[config.mk]
export PLATFORM = ihp-sg13g2
export DESIGN_NAME = nbcac_13di_encoder_seq
export DESIGN_NICKNAME = d
export VERILOG_FILES = /design/src/rtl/nbcac_13di_pkg.sv /design/src/rtl/nbcac_13di_stage.sv /design/src/rtl/nbcac_13di_encoder_seq.sv
export SDC_FILE = /design/constraint.sdc
export NUM_CORES = 1
export LEC_CHECK = 0
export ABC_CLOCK_PERIOD_IN_PS = 2600
export BUFFER_PORTS_ARGS = -buffer_cell sg13g2_buf_2
export CAP_MARGIN = 10
export CORE_AREA = 20 20 199 202
export CTS_CLUSTER_SIZE = 8
export DETAILED_ROUTE_END_ITERATION = 10
export DIE_AREA = 0 0 219 222
export PLACE_DENSITY = 0.47
export SYNTH_ARGS = -nofsm -noshare
export SYNTH_HDL_FRONTEND = slang
export SYNTH_SLANG_ARGS = --single-unit
[constraint.sdc]
create_clock -name clk -period 2.6 [get_ports clk]
set_clock_uncertainty 0.2 [all_clocks]
set_input_delay 0.52 -clock clk [delete_from_list [all_inputs] [get_ports clk]]
set_output_delay 0.52 -clock clk [all_outputs]
set_load 0.005 [all_outputs]
[src/rtl/nbcac_13di_pkg.sv]
// nbcac_13di_pkg: shared widths, weight table and FSM states for the NBCAC 13-bit encoder
package nbcac_13di_pkg;
  localparam int NBCAC_V_W = 13;
  localparam int NBCAC_D_W = 18;
  localparam int NBCAC_NSTAGE = 16;
  localparam logic [NBCAC_V_W-1:0] S [1:18] = '{
    13'd1, 13'd3194, 13'd1974, 13'd1220, 13'd754, 13'd466, 13'd288, 13'd178, 13'd110,
    13'd68, 13'd42, 13'd26, 13'd16, 13'd10, 13'd6, 13'd4, 13'd2, 13'd2
  };
  typedef enum logic [1:0] {IDLE, RUN, DONE} state_t;
endpackage

[src/rtl/nbcac_13di_stage.sv]
// nbcac_13di_stage: one combinational NBCAC decision step producing d[k] and the residue
module nbcac_13di_stage
  import nbcac_13di_pkg::*;
(
  input  logic [NBCAC_V_W-1:0] r,
  input  logic                 d_prev,
  input  logic [NBCAC_V_W-1:0] s_k,
  input  logic [NBCAC_V_W-1:0] s_k1,
  output logic                 d_k,
  output logic [NBCAC_V_W-1:0] r_next
);
  logic [NBCAC_V_W-1:0] sum;
  assign sum = s_k + s_k1;
  assign d_k = (r >= sum) ? 1'b1 : (r < s_k) ? 1'b0 : d_prev;
  assign r_next = d_k ? r - s_k : r;
endmodule

[src/rtl/nbcac_13di_encoder_seq.sv]
// nbcac_13di_encoder_seq: multi-cycle NBCAC 13->18 encoder with valid/ready on both sides
module nbcac_13di_encoder_seq
  import nbcac_13di_pkg::*;
#(
  parameter int STAGES_PER_CYCLE = 1
) (
  input  logic                 clk,
  input  logic                 rst_n,
  input  logic                 in_valid,
  output logic                 in_ready,
  input  logic [NBCAC_V_W-1:0] in_data,
  input  logic                 abort,
  output logic                 out_valid,
  input  logic                 out_ready,
  output logic [NBCAC_D_W-1:0] out_code,
  output logic                 busy
);
  localparam int NG = NBCAC_NSTAGE / STAGES_PER_CYCLE;
  localparam logic [3:0] LAST = 4'(NG - 1);
  state_t state, state_nx;
  logic [NBCAC_V_W-1:0] r, r_nx;
  logic [NBCAC_D_W-1:0] d, d_nx;
  logic [3:0] cnt, cnt_nx;
  logic [4:0] base;
  logic [NBCAC_V_W-1:0] rc [0:STAGES_PER_CYCLE];
  logic [STAGES_PER_CYCLE:0] dc;
  assign base = 5'(int'(cnt) * STAGES_PER_CYCLE);
  assign rc[0] = r;
  assign dc[0] = d[base];
  genvar i;
  generate
    for (i = 0; i < STAGES_PER_CYCLE; i++) begin : g_lane
      logic [4:0] k;
      assign k = base + 5'(i + 2);
      nbcac_13di_stage u_stage (
        .r(rc[i]),
        .d_prev(dc[i]),
        .s_k(S[k]),
        .s_k1(S[k + 5'd1]),
        .d_k(dc[i+1]),
        .r_next(rc[i+1])
      );
    end
  endgenerate
  assign in_ready = state == IDLE;
  assign out_valid = state == DONE;
  assign busy = state != IDLE;
  assign out_code = d;
  // next-state: accept in IDLE, run stage groups, hold result until taken, abort flushes
  always_comb begin
    state_nx = state;
    r_nx = r;
    d_nx = d;
    cnt_nx = cnt;
    if (state == IDLE) begin
      if (in_valid && !abort) begin
        state_nx = RUN;
        d_nx = {17'd0, in_data[0]};
        r_nx = in_data - {12'd0, in_data[0]};
        cnt_nx = 4'd0;
      end
    end else if (abort) begin
      state_nx = IDLE;
      cnt_nx = 4'd0;
    end else if (state == RUN) begin
      for (int j = 0; j < STAGES_PER_CYCLE; j++) d_nx[base + 5'(j) + 5'd1] = dc[j+1];
      r_nx = rc[STAGES_PER_CYCLE];
      if (cnt == LAST) begin
        d_nx[17] = rc[STAGES_PER_CYCLE] != '0;
        state_nx = DONE;
      end else cnt_nx = cnt + 4'd1;
    end else if (out_ready) state_nx = IDLE;
  end
  // state register with synchronous active-low reset
  always_ff @(posedge clk) begin
    if (!rst_n) begin
      state <= IDLE;
      r <= '0;
      d <= '0;
      cnt <= '0;
    end else begin
      state <= state_nx;
      r <= r_nx;
      d <= d_nx;
      cnt <= cnt_nx;
    end
  end
endmodule
==> results.txt, run 1 <==
----------------------------------------------------
[Die]
  Number of tap cells inserted ... 0
  Die Footprint ... 48600 sq um
  CORE AREA ... 31700 sq um
  Die span in y ... 222 microns
  Starting Density ... 24.9%
  Number of rows created at floorplan ... 47
  Die Width ... 219 microns
  IO Pins ... 39

[Worst setup path]
  Kind of start point of the critical path ... register
  Type of the setup path with the least slack ... reg -> reg
  Launch instance of the worst register-to-register path ... cnt[1]
  Critical path arrival ... 2.33 ns
  Critical Path RT ... 2.46 ns
  Number of cells traversed by the worst register-to-register path ... 17
  Nature of the critical path endpoint ... register
  Terminus of the critical flop-to-flop path ... r[12]
  Highest net fanout along the worst path ... 8
  Worst reg2reg setup slack ... 0.12 ns

[Detailed routing]
  Routed length on Metal4 ... 1.46 mm
  Wirelength per Cell ... 28.9 microns
  Detail Route Antenna Nets ... 0
  Total number of vias ... 5189
  Post-detailed-routing wire length ... 23.8 mm
  Number of design rule violations left after detail routing ... 0
  Number of vias per cell after detailed routing ... 6.30
  Sum of routed wire segments on Metal2 ... 10.9 mm
  Initial DRC count ... 379
  Iteration count of the initial detailed-routing pass ... 4
  Metal3 wire length ... 11.4 mm

[Cells and area]
  Share of layout cells above drive strength 1 ... 12.0%
  Growth of design area from synthesis to finish ... 19.3%
  Number of antenna repair diodes ... 0
  Number of nets in the layout ... 840
  Non-filler cells in the finished layout ... 823
  Layout Utilization ... 29.7%

[Global routing]
  Global Route Metal4 Usage ... 0.221%
  GR peak layer ... Metal2
  Overall track demand over capacity in global routing ... 6.48%
  Number of antenna violations at the first check in global routing ... 0
  Metal2 track utilization from global routing ... 15.0%
  Global-route wire length before repair ... 35.5 mm
  Maximum number of pins on one net before global-route repair ... 9
  Number of global-route vias before repair ... 5298
  Leftover overflow at the end of global routing ... 0
  GR Metal3 Demand/Resource ... 11.2%

[Clocking]
  Clock insertion delay at the later pin of the skew report ... 0.18 ns
  Max Buffers Root-to-Sink ... 2
  TritonCTS sink count ... 37
  Clk Tree Root Cell ... sg13g2_buf_8
  CTS H-Tree Depth ... 3
  CTS tree ... built
  TritonCTS Buffers ... 9
  Clock Pin Slew Worst Setup and Hold Paths ... 0.03 ns

[Timing]
  Hold violation count in the final report ... 0
  Highest Clock Rate ... 0.403 GHz
  Number of failing setup endpoints in the final timing report ... 0
  Min cycle time layout ... 2.48 ns
  Slew HR ... 86.5%
  Setup total negative slack ... 0 ns
  Period utilization ... 95.4%
  Pins over their fanout limit ... 0
  Final-report max-slew violation count ... 0
  Worst-Margin Slew ... 0.339 ns

[Power and ir drop]
  Total power of the final layout ... 1530 uW
  Leakage component of the power ... 1.41 uW
  Worst vdd ir ... 3330 uV
  Pwr/cell area ... 162 nW/um^2

[Synth]
  Fraction of post-synthesis cell area in the top cell type by area ... 22.9%
  Post-synth top flop ... sg13g2_dfrbpq_1
  Syn_area_per_cell ... 12.0 sq um
  Summed instance area of the synthesized netlist ... 7900 sq um
  Library cells used by synthesis ... 36
  Sequential share of the synthesized area ... 22.9%
  Cell count after synthesis ... 656
  Number of flip-flops and latches in the synthesized netlist ... 37
  Cell types with the largest area share after synthesis ... sg13g2_dfrbpq_1, sg13g2_o21ai_1, sg13g2_a21oi_1
  Ys Warns ... 1
  Biggest area consumer among synthesized cells ... sg13g2_dfrbpq_1

[Outcome]
  Run status ... finished clean

[Placement]
  Post-Place Cells ... 795
  Port-buffer cells ... 38
  Detailed placement HPWL ... 19.1 mm
  Placer congestion estimate ... 0.515

[Worst hold path]
  Hold Path End ... r[0]
  Hold Startpoint ... r[0]
  Hold Crit Class ... reg -> reg
  Hold Path Depth ... 1

[Flow run]
  Max-cap viol count ... 0

----------------------------------------------------
flip-flops by register name, summed over array words and instances (netlist names):
signal,cells
cnt,4
r,13
state,2
out_code,18
cell families (layout without fill, tap and decap cells):
family	Yosys count	count (layout)	synth area share (%)
compound gates	210	210	26.6
xor+xnor	16	16	2.94
buf+inv	93	224	10.4
flops	37	37	22.9
mux	16	16	4.96
other cells	1	37	0.0919
simple gates	283	283	32.0
per-layer routing:
metal / up-vias / share of wire [%]
Metal5: - / 0.084
Metal1: 2642 / -
Metal4: 2 / 6.1
Metal3: 144 / 48
Metal2: 2401 / 46
synthesized netlist by cell type (2+ instances only):
cell             count
sg13g2_a221oi_1     17
sg13g2_o21ai_1     111
sg13g2_buf_2        12
sg13g2_nand2_1      50
sg13g2_buf_1        46
sg13g2_mux4_1        5
sg13g2_buf_4         9
sg13g2_nand4_1       9
sg13g2_nand3b_1      5
sg13g2_nor2b_1      14
sg13g2_or2_1         9
sg13g2_xnor2_1      10
sg13g2_xor2_1        6
sg13g2_inv_1        20
sg13g2_nor4_1        7
sg13g2_nor2_1       53
sg13g2_nor2_2        2
sg13g2_and3_1       10
sg13g2_a21oi_1      43
sg13g2_nor4_2        2
sg13g2_and2_1       30
sg13g2_a21o_1       20
sg13g2_buf_8         6
sg13g2_nand3_1      38
sg13g2_nand2b_1     20
sg13g2_nor3_1       26
sg13g2_a22oi_1      19
sg13g2_and4_1        3
sg13g2_dfrbpq_1     37
sg13g2_or3_1         2
sg13g2_mux2_1       10
timing repair:
item | 4_1_cts | 5_1_grt
hold buffers | 0 | 0
cloned | 0 | 0
endpoints found under the setup margin | 1 | 26
pin swaps | 0 | 14
setup buffers | 0 | 16
resized for setup | 1 | 34
metrics by stage:
step	area [sq um]	worst slack, ns	hold WS (ns)
global route	9430	-0.0399	0.102
floorplan	8160	0.327	0.0575
CTS	9120	0.0117	0.0801
detailed placement	8890	0.0124	0.0715
finish	9430	0.121	0.0770
global placement	8890	0.0209	0.0725
critical path, cell delays in order, from the launching register on:
cell	delay, ns
sg13g2_dfrbpq_2	0.22
sg13g2_buf_2	0.11
sg13g2_buf_8	0.09
sg13g2_buf_2	0.11
sg13g2_xnor2_1	0.11
sg13g2_a22oi_1	0.11
sg13g2_xnor2_1	0.14
sg13g2_nand2b_1	0.13
sg13g2_nor4_2	0.22
sg13g2_buf_8	0.13
sg13g2_o21ai_1	0.07
sg13g2_a22oi_1	0.14
sg13g2_buf_1	0.11
sg13g2_buf_1	0.07
sg13g2_a21oi_1	0.08
sg13g2_o21ai_1	0.14
sg13g2_nand3_1	0.11
sg13g2_a21oi_1	0.07
report_power, final:
part / switching, uW / internal, uW
combinational: 172 / 111
sequential: 14.8 / 790
clock: 179 / 257
total: 366 / 1160
placed cells by master (no fill, tap or decap), types with 10 or more instances in the layout:
cell type and n:
sg13g2_and2_1 30, sg13g2_o21ai_1 111, sg13g2_dfrbpq_1 33, sg13g2_nand2b_1 18, sg13g2_nand2_1 50, sg13g2_nor2b_1 14
sg13g2_a21oi_1 42, sg13g2_a21o_1 20, sg13g2_tiehi 37, sg13g2_buf_8 16, sg13g2_buf_1 120, sg13g2_a221oi_1 17
sg13g2_a22oi_1 19, sg13g2_xnor2_1 10, sg13g2_buf_2 59, sg13g2_nand3_1 38, sg13g2_nor3_1 25, sg13g2_inv_1 23
sg13g2_nor2_1 53
area by class of cell:
class,instances,area [sq um]
inverters,20,109
clock buffers,9,212
tie cells,37,269
clock inverters,3,16.3
multi-input cells,525,5280
repair buffers,192,1720
flip-flops and latches,37,1820
fillers,2287,22300
worst max path at each step:
stage,from,end
finish,cnt[1],r[12]
global route,cnt[3],out_code[17]
CTS,cnt[1],out_code[17]
detailed placement,cnt[2],out_code[17]
global placement,cnt[3],out_code[17]
floorplan,cnt[1],r[11]
No activity file was read; power rests on OpenSTA's default activity.
==> inputs of run 2 (changes only) <==
--- a/config.mk
+++ b/config.mk
@@ -12,7 +12,7 @@
 export CTS_CLUSTER_SIZE = 8
 export DETAILED_ROUTE_END_ITERATION = 10
 export DIE_AREA = 0 0 219 222
-export PLACE_DENSITY = 0.47
+export PLACE_DENSITY = 0.42
 export SYNTH_ARGS = -nofsm -noshare
 export SYNTH_HDL_FRONTEND = slang
 export SYNTH_SLANG_ARGS = --single-unit
==> run 2 against run 1 <==
First-iteration DRC count decreased by 19%. Worst hold slack improved by 0.00097 ns. Register-to-register slack about the same. Total power decreased by 0.13%. Critical path type unchanged. Highest routed layer unchanged.
==> results.txt, run 2 (synthesis results as in run 1) <==
----------------------------------------------------
[Cells and area]
  Leading cell type in the layout, fill and taps excluded ... sg13g2_o21ai_1
  Number of flip-flops in the largest register ... 18 (unchanged)
  Number of antenna repair diodes ... 0 (unchanged)
  Highest-count cells in the layout ignoring fill and taps ... sg13g2_o21ai_1, sg13g2_buf_1, sg13g2_buf_2
  Number of nets in the layout ... 822 (-2.1%)
  Cell area after layout ... 9280 sq um (-1.6%)
  Share of layout cells above drive strength 1 ... 12.7% (+0.64 points)
  Non-filler cells in the finished layout ... 805 (-2.2%)
  Growth of design area from synthesis to finish ... 17.5%

[Global routing]
  Number of antenna violations at the first check in global routing ... 0 (unchanged)
  Maximum number of pins on one net before global-route repair ... 9 (unchanged)
  Number of global-route vias before repair ... 5232 (-1.2%)
  Overall track demand over capacity in global routing ... 6.56% (+0.076 points)
  Global-route wire length before repair ... 36.4 mm (+2.6%)
  Leftover overflow at the end of global routing ... 0 (unchanged)

[Worst hold path]
  Hold Crit Class ... reg -> reg
  Hold Path Depth ... 1 (unchanged)

[Placement]
  Detailed placement HPWL ... 19.4 mm (+1.4%)
  Post-Place Cells ... 780 (-1.9%)
  Placer congestion estimate ... 0.508 (-1.3%)
  Placement-stage cell area ... 8770 sq um (-1.3%)
  Port-buffer cells ... 38 (unchanged)

[Detailed routing]
  Sum of routed wire segments on Metal2 ... 12.2 mm (+12%)
  Wirelength per Cell ... 29.8 microns (+2.8%)
  Metal3 wire length ... 10.4 mm (-8.6%)
  Total number of vias ... 5265 (+1.5%)
  Initial DRC count ... 307 (-19%)
  Routed length on Metal4 ... 1.26 mm (-14%)
  Number of design rule violations left after detail routing ... 0 (unchanged)
  Number of vias per cell after detailed routing ... 6.54 (+3.7%)
  Post-detailed-routing wire length ... 24.0 mm (+0.55%)
  Detail Route Antenna Nets ... 0 (unchanged)
  Iteration count of the initial detailed-routing pass ... 4 (unchanged)

[Timing]
  Period utilization ... 94.9% (-0.47 points)
  Highest Clock Rate ... 0.405 GHz (+0.49%)
  Min cycle time layout ... 2.47 ns (-0.0121 ns)
  Worst-Margin Slew ... 0.291 ns (-0.0480 ns)
  Number of failing setup endpoints in the final timing report ... 0 (unchanged)
  Slew HR ... 88.4% (+1.9 points)
  Final-report max-slew violation count ... 0 (unchanged)
  Hold violation count in the final report ... 0 (unchanged)
  Pins over their fanout limit ... 0 (unchanged)

[Power and ir drop]
  Worst vdd ir ... 1910 uV (-43%)
  Fraction of power consumed by the clock network ... 28.6% (about the same)
  Power share of the sequential group ... 52.9% (+0.2 points)
  Pwr/cell area ... 164 nW/um^2 (+1.5%)
  Leakage component of the power ... 1.42 uW (+0.68%)
  Portion of total power attributed to combinational logic ... 18.5% (about the same)
  Net load switching power ... 367 uW (+0.20%)
  Switching Share ... 24.1% (+0.080 points)
  Int Pwr ... 1160 uW (-0.23%)

[Die]
  Number of tap cells inserted ... 0 (unchanged)
  Die span in y ... 222 microns (unchanged)
  CORE AREA ... 31700 sq um (unchanged)
  Number of rows created at floorplan ... 47 (unchanged)
  Die Width ... 219 microns (unchanged)
  IO Pins ... 39 (unchanged)
  Die Footprint ... 48600 sq um (unchanged)
  Starting Density ... 24.9% (unchanged)

[Worst setup path]
  Kind of start point of the critical path ... register
  Type of the setup path with the least slack ... reg -> reg
  Critical path arrival ... 2.31 ns (-0.02 ns)
  Highest net fanout along the worst path ... 8 (unchanged)
  Critical Path RT ... 2.45 ns (about the same)
  Number of cells traversed by the worst register-to-register path ... 14 (-3)
  Nature of the critical path endpoint ... register

[Clocking]
  TritonCTS sink count ... 37 (unchanged)
  Clock insertion delay at the later pin of the skew report ... 0.18 ns (about the same)
  CTS H-Tree Depth ... 3 (unchanged)
  Max Buffers Root-to-Sink ... 2 (unchanged)
  CTS tree ... built
  # hold bufs at CTS ... 0 (unchanged)
  Clock Pin Slew Worst Setup and Hold Paths ... 0.03 ns (about the same)
  TritonCTS Buffers ... 9 (unchanged)
  Clk Tree Root Cell ... sg13g2_buf_8

[Flow run]
  Max-cap viol count ... 0 (unchanged)

[Outcome]
  Run status ... finished clean

----------------------------------------------------
-- run 2: cell count changes in the layout (fill, tap and decap cells not counted), moves of 2 or more --
cell           before  now
sg13g2_buf_4        4    6
sg13g2_nor4_2       2    4
sg13g2_buf_1      120  102
sg13g2_buf_16       2    0
sg13g2_nor4_1       7    5
-- run 2: per-stage QoR --
step / utilization, % / hold slack (ns) / setup TNS, ns / power, uW / worst slack [ns]
3_3_place_gp: 27.7 / 0.0709 / -0.0367 / 1080 / -0.0367
6_report: 29.3 / 0.0780 / 0 / 1520 / 0.133
4_1_cts: 28.6 / 0.0831 / 0 / 1530 / 0.00105
3_5_place_dp: 27.7 / 0.0746 / -0.0283 / 1080 / -0.0283
2_1_floorplan: - / 0.0575 / 0 / 992 / 0.327
5_1_grt: 29.3 / 0.0942 / -0.0214 / 1590 / -0.0214
-- run 2: power groups by stage --
stage	clock network, uW	logic [uW]	registers (uW)
detailed placement	0	267	812
floorplan	0	192	800
finish	435	282	806
CTS	451	272	805
global route	474	312	808
global placement	0	268	813
-- run 2: final timing paths --
check         start      endpoint  slack (ns)
min            r[0]          r[0]        0.08
min reg2reg    r[0]          r[0]        0.08
max reg2reg  cnt[2]  out_code[17]        0.13
max          cnt[2]  out_code[17]        0.13
-- run 2: timing repair --
item	CTS	global route
pin swaps	3	16
resized for setup	2	33
setup buffers	7	6
endpoints found under the setup margin	1	27
-- run 2: area by class of cell --
type | count | area [sq um]
Clock inverter | 3 | 16.3
Clock buffer | 9 | 212
Inverter | 20 | 109
Timing Repair Buffer | 174 | 1540
Fill cell | 2280 | 22400
Multi-Input combinational cell | 525 | 5310
Sequential cell | 37 | 1820
Tie cell | 37 | 269
-- run 2: worst max-delay path: stages, from the launching register on --
cell and delay [ns]:
sg13g2_dfrbpq_2 0.22, sg13g2_nand2b_2 0.16, sg13g2_a221oi_1 0.21, sg13g2_buf_2 0.15
sg13g2_nor2_1 0.07, sg13g2_a221oi_1 0.10, sg13g2_buf_2 0.13, sg13g2_buf_1 0.16
sg13g2_nor3_1 0.08, sg13g2_o21ai_1 0.18, sg13g2_xor2_1 0.14, sg13g2_a221oi_1 0.17
sg13g2_o21ai_1 0.09, sg13g2_nor4_2 0.17, sg13g2_a21oi_1 0.10
-- run 2: routing by layer --
metal / share of wire [%] / GRT usage [%]
Metal4: 5.2 / 0.138
Metal3: 43 / 9.94
Metal2: 51 / 17.0
Metal5: 0.18 / 0
